<file path="src/rtl/qduc_pkg.sv">
// Shared types and default constants for the quadrature upconverter sample feed.
package qduc_pkg;

    typedef enum logic [1:0] {
        IDLE  = 2'd0,
        PRIME = 2'd1,
        RUN   = 2'd2,
        DRAIN = 2'd3
    } qduc_state_t;

    localparam int QDUC_ISZ           = 16;
    localparam int QDUC_RATIO_W       = 8;
    localparam int QDUC_DEF_RATIO_M1  = 255;
    localparam int QDUC_FLUSH_STROBES = 8;
    localparam int QDUC_UCNT_W        = 16;

endpackage

</file>
<file path="src/rtl/qduc_strobe_gen.sv">
// Loadable down-counter: stb is high when running and the count has reached
// zero, at which point the count reloads with the period-minus-one value.
module qduc_strobe_gen #(
    parameter int RATIO_W = 8
) (
    input  logic               clk,
    input  logic               reset,
    input  logic               run,
    input  logic [RATIO_W-1:0] ratio,
    output logic               stb
);

    logic [RATIO_W-1:0] cnt_reg;

    assign stb = run && (cnt_reg == '0);

    // Count parks at zero while not running so the first strobe after
    // entering RUN fires on the very first running cycle.
    always_ff @(posedge clk) begin
        if (reset || !run) begin
            cnt_reg <= '0;
        end else if (stb) begin
            cnt_reg <= ratio;
        end else begin
            cnt_reg <= cnt_reg - RATIO_W'(1);
        end
    end

endmodule

</file>
<file path="src/rtl/qduc_feed_ctrl.sv">
// Sample feed sequencer for the quadrature upconverter: holds one host I/Q
// sample and hands it to the CIC interpolators once per interpolation period,
// with priming, zero-flush on stop and underrun accounting.
module qduc_feed_ctrl
    import qduc_pkg::*;
#(
    parameter int ISZ           = QDUC_ISZ,
    parameter int RATIO_W       = QDUC_RATIO_W,
    parameter int FLUSH_STROBES = QDUC_FLUSH_STROBES,
    parameter int UCNT_W        = QDUC_UCNT_W
) (
    input  logic               clk,
    input  logic               reset,
    input  logic               enable,
    input  logic [RATIO_W-1:0] ratio_m1,
    input  logic               s_valid,
    output logic               s_ready,
    input  logic [ISZ-1:0]     s_i,
    input  logic [ISZ-1:0]     s_q,
    output logic               cic_stb,
    output logic [ISZ-1:0]     cic_i,
    output logic [ISZ-1:0]     cic_q,
    output logic               active,
    output logic               underrun,
    output logic [UCNT_W-1:0]  underrun_cnt,
    input  logic               underrun_clr
);

    localparam int FW = $clog2(FLUSH_STROBES + 1);

    qduc_state_t        state_reg;
    logic               pending_reg;
    logic [ISZ-1:0]     held_i_reg, held_q_reg;
    logic [ISZ-1:0]     cic_i_reg, cic_q_reg;
    logic               cic_stb_reg;
    logic [RATIO_W-1:0] ratio_q_reg;
    logic [FW-1:0]      flush_cnt_reg;
    logic               underrun_reg;
    logic [UCNT_W-1:0]  ucnt_reg;

    logic run;
    logic stb_now;
    logic accept;
    logic underrun_evt;

    assign run = (state_reg == RUN) || (state_reg == DRAIN);

    qduc_strobe_gen #(
        .RATIO_W (RATIO_W)
    ) u_strobe_gen (
        .clk   (clk),
        .reset (reset),
        .run   (run),
        .ratio (ratio_q_reg),
        .stb   (stb_now)
    );

    // Ready while priming, or in RUN when the holding slot is free or is being
    // emptied by this cycle's strobe (lets ratio 1 sustain a sample per clock).
    // Gated by enable so a sample is never swallowed on the way out.
    always_comb begin
        s_ready = 1'b0;
        if (state_reg == PRIME) begin
            s_ready = enable;
        end else if (state_reg == RUN) begin
            s_ready = enable && (!pending_reg || stb_now);
        end
    end

    assign accept       = s_valid && s_ready;
    assign underrun_evt = stb_now && (state_reg == RUN) && !pending_reg;

    assign cic_stb      = cic_stb_reg;
    assign cic_i        = cic_i_reg;
    assign cic_q        = cic_q_reg;
    assign active       = (state_reg != IDLE);
    assign underrun     = underrun_reg;
    assign underrun_cnt = ucnt_reg;

    // Underrun flag and saturating counter; a fresh underrun beats a clear.
    always_ff @(posedge clk) begin
        if (reset) begin
            underrun_reg <= 1'b0;
            ucnt_reg     <= '0;
        end else if (underrun_evt) begin
            underrun_reg <= 1'b1;
            if (underrun_clr) begin
                ucnt_reg <= UCNT_W'(1);
            end else if (ucnt_reg != '1) begin
                ucnt_reg <= ucnt_reg + UCNT_W'(1);
            end
        end else if (underrun_clr) begin
            underrun_reg <= 1'b0;
            ucnt_reg     <= '0;
        end
    end

    // Main sequencer: state, holding slot and registered CIC outputs.
    always_ff @(posedge clk) begin
        if (reset) begin
            state_reg     <= IDLE;
            pending_reg   <= 1'b0;
            held_i_reg    <= '0;
            held_q_reg    <= '0;
            cic_i_reg     <= '0;
            cic_q_reg     <= '0;
            cic_stb_reg   <= 1'b0;
            ratio_q_reg   <= '0;
            flush_cnt_reg <= '0;
        end else begin
            cic_stb_reg <= stb_now;
            case (state_reg)
                IDLE: begin
                    pending_reg   <= 1'b0;
                    flush_cnt_reg <= '0;
                    if (enable) begin
                        ratio_q_reg <= ratio_m1;
                        state_reg   <= PRIME;
                    end
                end
                PRIME: begin
                    if (!enable) begin
                        state_reg <= IDLE;
                    end else if (accept) begin
                        held_i_reg  <= s_i;
                        held_q_reg  <= s_q;
                        pending_reg <= 1'b1;
                        state_reg   <= RUN;
                    end
                end
                RUN: begin
                    if (stb_now) begin
                        cic_i_reg <= pending_reg ? held_i_reg : '0;
                        cic_q_reg <= pending_reg ? held_q_reg : '0;
                    end
                    if (!enable) begin
                        pending_reg   <= 1'b0;
                        flush_cnt_reg <= '0;
                        state_reg     <= DRAIN;
                    end else if (accept) begin
                        held_i_reg  <= s_i;
                        held_q_reg  <= s_q;
                        pending_reg <= 1'b1;
                    end else if (stb_now) begin
                        pending_reg <= 1'b0;
                    end
                end
                DRAIN: begin
                    if (stb_now) begin
                        cic_i_reg <= '0;
                        cic_q_reg <= '0;
                        if (flush_cnt_reg == FW'(FLUSH_STROBES - 1)) begin
                            flush_cnt_reg <= '0;
                            pending_reg   <= 1'b0;
                            state_reg     <= IDLE;
                        end else begin
                            flush_cnt_reg <= flush_cnt_reg + FW'(1);
                        end
                    end
                end
                default: state_reg <= IDLE;
            endcase
        end
    end

endmodule

</file>
<file path="config.mk">
export PLATFORM = ihp-sg13g2
export DESIGN_NAME = qduc_feed_ctrl
export DESIGN_NICKNAME = d
export VERILOG_FILES = /design/src/rtl/qduc_pkg.sv /design/src/rtl/qduc_strobe_gen.sv /design/src/rtl/qduc_feed_ctrl.sv
export SDC_FILE = /design/constraint.sdc
export NUM_CORES = 1
export LEC_CHECK = 0
export ABC_AREA = 1
export BUFFER_PORTS_ARGS = -buffer_cell sg13g2_buf_1
export CAP_MARGIN = 20
export CORE_UTILIZATION = 47
export CTS_CLUSTER_SIZE = 8
export DETAILED_ROUTE_END_ITERATION = 12
export PLACE_DENSITY = 0.71
export SYNTH_ARGS = -nofsm -noshare
export SYNTH_HDL_FRONTEND = slang
export SYNTH_SLANG_ARGS = --single-unit
</file>
<file path="constraint.sdc">
create_clock -name clk -period 1.95 [get_ports clk]
set_input_delay 0.0975 -clock clk [delete_from_list [all_inputs] [get_ports clk]]
set_output_delay 0.0975 -clock clk [all_outputs]
set_load 0.01 [all_outputs]
</file>
==> flow_summary.toml, run 1 <==
[detailed_routing]
drt_first_iter_violations = 202
vias_per_cell = 5.08
wire_per_inst_microns = 20.4
routed_wl_microns = 16700
ant_nets = 0
drc = 0
dr.pass1.iters = 4
num_vias = 4156

[worst_setup_path]
startpoint_type = "flop"
cp-end-kind = "flop"
path_class = "reg2reg"
critPathMaxFanout = 8
cp_data_arrival_time_ns = 2.02
worstPathRequired_ns = 2.17

[global_route]
grt_pass1_vias = 4364
grt_use_total_pct = 7.91
grt_pass1_wl_microns = 26800
grt_antenna_before_repair = 0
grt-ovfl-total = 0
grt_start_max_net_pins = 17

[timing]
fin_crit_sh_pct = 92.2
setup_violations = 0
finalClockSkew_ns = 0.00279
worst_slack_ns = 0.153
tightest_slew_ns = 0.403
relSlewSlack_pct = 83.9
finalCriticalPeriod_ns = 1.80
drv_slew = 0
fin_setup_tns_ns = 0
rsz0062_at_grt = "false"
whs_ns = 0.0167
max_freq_mhz = 556
finalHoldViolCount = 0
drv_fanout = 1

[clocking]
numCtsBuffers = 17
clock_path_buffers = 2
cts.clk_slew.worst_paths_ns = 0.04
clk_latency_ns = 0.34
cts_tree = "done"
clkSinkCount = 105
cts-htree-levels = 4
cts_root_buf = "buf_4"

[synth]
synth.yosys.warnings = 1
synth_cells = 540
ys_ff_latch = 105
synth-main-ff-cell = "dfrbpq_1"
synth_top_area_cell = "dfrbpq_1"
ys_types = 30
ys_seq_area_share_pct = 57.7
synth_top_area_share_pct = 57.7
yosys-top-cells-area = "dfrbpq_1 (58%), a21oi_1 (7.4%), o21ai_1 (5.1%), nor2_1 (4.1%), inv_1 (4.1%)"
syn_area_sq_mm = 0.00892
synth.avg_cell_area_sq_um = 16.5

[power]
power_density_mw_per_mm2 = 404
p_leak_nw = 503
p_total_mw = 4.63
ir_drop_mv = 4.53

[placed_design]
dp_slack_ns = 0.126
post-dp-hpwl_microns = 12900
post_dp_cell_area_sq_mm = 0.0104
port_buffers = 96
place.gp.congestion = 0.532
dp_cells = 753

[cells_and_area]
final_common_cell = "buf_1"
areaGrowthSynthToFinish_pct = 28.6
post-route-util_pct = 61.4
fin_area_sq_mm = 0.0115
drive_gt1_share_pct = 7.21
final_cells = 818
final_cell_mix = "buf_1 (138), dfrbpq_1 (105), tiehi (105)"
n_antenna_cell = 0
finalNetCount = 858

[floorplanning]
design.core.area_sq_mm = 0.0187
initial_core_util_pct = 47.7
dieWidth_microns = 173
std_cell_rows = 36
die_y_microns = 173
dieArea_sq_mm = 0.0298
ioPinCount = 97
tap-cell-count = 0

[status]
status = "finished, violations left"
violations = "max-fanout violations"

[worst_hold_path]
hold_class = "in2reg"

[job]
maxCapViolCount = 0
[cell usage after synthesis (10+ instances only)]
cell type,n
a21oi_1,73
a21oi_2,10
buf_1,20
dfrbpq_1,105
inv_1,67
nand2_1,35
nand2_2,15
nand3_1,31
nor2_1,51
nor3_1,31
o21ai_1,50
[worst max-delay path: stages (launching register included)]
cell      delay (ns)
dfrbpq_1        0.23
nand2_2         0.09
nor2b_2         0.08
nand2_2         0.07
nor2_2          0.08
nand2_2         0.07
nor2b_2         0.08
nand2_2         0.08
nor2b_2         0.09
nand4_1         0.18
nor2b_2         0.13
nand3_1         0.11
nand2_2         0.07
buf_2           0.14
nor2_1          0.05
nor2_1          0.07
nor2_1          0.05
[worst paths after layout]
kind / cells after the start / from / slack, ns / end
worst max register to register: 16 / underrun_cnt[1] / 0.15 / underrun_cnt[10]
worst min-delay path: 3 / enable / 0.02 / state_reg[0]
worst max-delay path: 16 / underrun_cnt[1] / 0.15 / underrun_cnt[10]
worst min register to register: 2 / held_q_reg[15] / 0.29 / cic_q[15]
[cell families after synthesis]
logic type	count (synthesis)	share of synthesized area (%)
and+or+nand+nor	194	19.0
AOI/OAI and AO/OA	138	14.9
DFF	105	57.7
buffers and inverters	100	8.06
xor gates and xnor gates	2	0.325
other	1	0.0814
[power by group]
part           internal (mW)  switching (mW)  total, mW
combinational          0.157           0.241      0.399
clock                  0.630           0.509       1.14
sequential              3.05          0.0388       3.09
total                   3.84           0.789       4.63
[layout make-up]
class,count,area [sq um]
sequential,105,5140
inverter,67,365
clock inverter,7,38.1
timing repair buffer,183,1720
fill,1006,7210
clock buffer,17,392
multi-input combinational,334,3050
tie,105,762
[timing repair]
action / CTS / global route
setup buffers: 0 / 1
hold endpoints to repair: 40 / 0
gates resized for setup: 0 / 2
hold buffers: 40 / 0
setup endpoints to repair: 0 / 13
[metal layers]
metal	wire length, microns	vias to the layer above	global-route usage (%)
Metal1	-	2313	-
Metal2	9520	1778	20.6
Metal3	6810	65	11.8
Metal4	393	0	0.215
Metal5	0	-	0
(Power assumes the default switching activity.)
==> run 2: changes to the inputs <==
BUFFER_PORTS_ARGS = unset   (was -buffer_cell sg13g2_buf_1)
DONT_BUFFER_PORTS = 1   (was unset)
PLACE_DENSITY = unset   (was 0.71)
==> run 2 against run 1 <==
Worst setup slack improved by 0.047 ns. First-iteration DRC count shrank 11%. Wire length decreased by 2.4%. The run still ends with max-fanout violations unresolved. Critical path depth unchanged. Critical path type unchanged. Highest routed layer unchanged. Fmax grew 2.7%. Largest cell class unchanged. Cell count down 9.9%.
==> flow_summary.toml, run 2 (synthesis results as in run 1) <==
[floorplanning]
tap-cell-count = 0
die_y_microns = 173
dieWidth_microns = 173
std_cell_rows = 36
design.core.area_sq_mm = 0.0187
ioPinCount = 97
initial_core_util_pct = 47.7
dieArea_sq_mm = 0.0298

[timing]
setup_violations = 0
fin_setup_tns_ns = 0
finalHoldViolCount = 0
finalCriticalPeriod_ns = 1.75
drv_fanout = 1
rsz0062_at_grt = "false"
fin_crit_sh_pct = 89.7
drv_slew = 0
relSlewSlack_pct = 83.8
max_freq_mhz = 571
tightest_slew_ns = 0.406
finalClockSkew_ns = 0.00283

[worst_setup_path]
max_stage_delay_ns = 0.22
critPathBufInv = 1
worstPathRequired_ns = 2.18
cp-end-kind = "flop"
cp_data_arrival_time_ns = 1.98
crit_family = "simple AND/OR/NAND/NOR gates"
crit_slowest_cell = "dfrbpq_2"
cp_common_cell = "nand2_2"
cp.depth = 16
r2r_end = "underrun_cnt[11]"
crit_chain = "nand2_2 > nor2b_2 > nand2_2 > nor2_2 > nand2_2 > nor2b_2 > nand2_2 > nor2b_2 > nand4_1 > nor2b_2 > nand3_1 > nand2_2 > buf_2 > nor2_1 > nor2_1 > nor2_1"
crit_start = "underrun_cnt[1]"
startpoint_type = "flop"
worstSetupEndpoint = "underrun_cnt[11]"
ff2ff_setup_slack_ns = 0.20
path_class = "reg2reg"
critPathMaxFanout = 8
r2r_start = "underrun_cnt[1]"
reg2reg_depth = 16

[detailed_routing]
wl_metal2_microns = 9380
routed_wl_microns = 16300
num_vias = 3873
wire_per_inst_microns = 22.2
route.metal4.wl_microns = 307
ant_nets = 0
drc = 0
vias_per_cell = 5.26
dr.pass1.iters = 4
drt_first_iter_violations = 179
wl_metal3_microns = 6640

[clocking]
clock_path_buffers = 2
cts-htree-levels = 4
clk_latency_ns = 0.34
numCtsBuffers = 17
cts_tree = "done"
cts.clk_slew.worst_paths_ns = 0.04
cts_root_buf = "buf_4"
clkSinkCount = 105

[placed_design]
post_dp_cell_area_sq_mm = 0.00970
place.gp.congestion = 0.526
port_buffers = 0
post-dp-hpwl_microns = 12100

[power]
p_total_mw = 4.61
ir_drop_mv = 7.18
p_leak_nw = 544
power_density_mw_per_mm2 = 421

[status]
violations = "max-fanout violations"
status = "finished, violations left"

[worst_hold_path]
hold_class = "in2reg"

[cells_and_area]
finalNetCount = 777
final_cell_mix = "tiehi (105), dfrbpq_1 (103), inv_1 (73), a21oi_1 (73), nor2_1 (51)"
fin_area_sq_mm = 0.0110
drive_gt1_share_pct = 9.09
post-route-util_pct = 58.6
n_antenna_cell = 0
final_common_cell = "tiehi"
areaGrowthSynthToFinish_pct = 22.8

[global_route]
grt_start_max_net_pins = 43
grt_antenna_before_repair = 0
grt_pass1_vias = 3881
grt_use_total_pct = 7.52
grt_pass1_wl_microns = 25100
grt-ovfl-total = 0

[job]
maxCapViolCount = 0
==> run 2: cell types whose count changed in the layout (fill, tap and decap cells not counted), sizes merged <==
cell         previous run  this run
buf                   160        75
dlygate4sd3            40        44
==> run 2: area by class of cell <==
class                           instances  area, sq um
Clock buffer                           17          392
Clock inverter                          7         38.1
Fill cell                             975         7730
Inverter                               67          367
Multi-Input combinational cell        334         3050
Sequential cell                       105         5150
Tie cell                              105          762
Timing Repair Buffer                  102         1200
==> run 2: worst min-delay path: cells and delay by family <==
family / cells / cell delay, ns
simple gates: 2 / 0.13
compound gates: 1 / 0.05
buf+inv: 1 / 0.05
==> run 2: per-layer routing <==
metal / vias to the layer above / track usage (%) / part of all wire, %
Metal1: 2151 / - / -
Metal2: 1671 / 19.7 / 57
Metal3: 51 / 11.1 / 41
Metal4: 0 / 0.215 / 1.9
Metal5: - / 0 / 0
==> run 2: per-stage QoR <==
| stage | instances | setup WS [ns] | hold WS (ns) |
|---|---|---|---|
| 2_1_floorplan | 644 | 0.360 | 0.223 |
| 3_3_place_gp | 657 | 0.169 | 0.173 |
| 3_5_place_dp | 657 | 0.0752 | 0.175 |
| 4_1_cts | 725 | 0.0620 | 0.00189 |
| 5_1_grt | 737 | 0.0172 | 0.00322 |
| 6_report | 737 | 0.200 | 0.0204 |
==> run 2: power breakdown <==
part	total, mW	switching, mW	internal (mW)
clock	1.14	0.508	0.630
combinational	0.361	0.216	0.145
sequential	3.11	0.0535	3.05
==> run 2: how the worst min path moves through the flow <==
| stage | start | to | slack [ns] | depth (start not counted) |
|---|---|---|---|---|
| 4_1_cts | enable | state_reg[1] | 0.002 | 4 |
| 2_1_floorplan | enable | state_reg[0] | 0.22 | 2 |
| 6_report | enable | state_reg[1] | 0.02 | 4 |
| 5_1_grt | enable | pending_reg | 0.003 | 5 |
| 3_5_place_dp | reset | underrun_cnt[13] | 0.18 | 1 |
| 3_3_place_gp | reset | underrun_cnt[13] | 0.17 | 1 |
==> run 2: repair_timing <==
| item | CTS | global route |
|---|---|---|
| setup buffers | 0 | 5 |
| hold endpoints to repair | 85 | 0 |
| hold buffers | 44 | 0 |
| setup endpoints to repair | 0 | 40 |
| gates resized for setup | 0 | 5 |
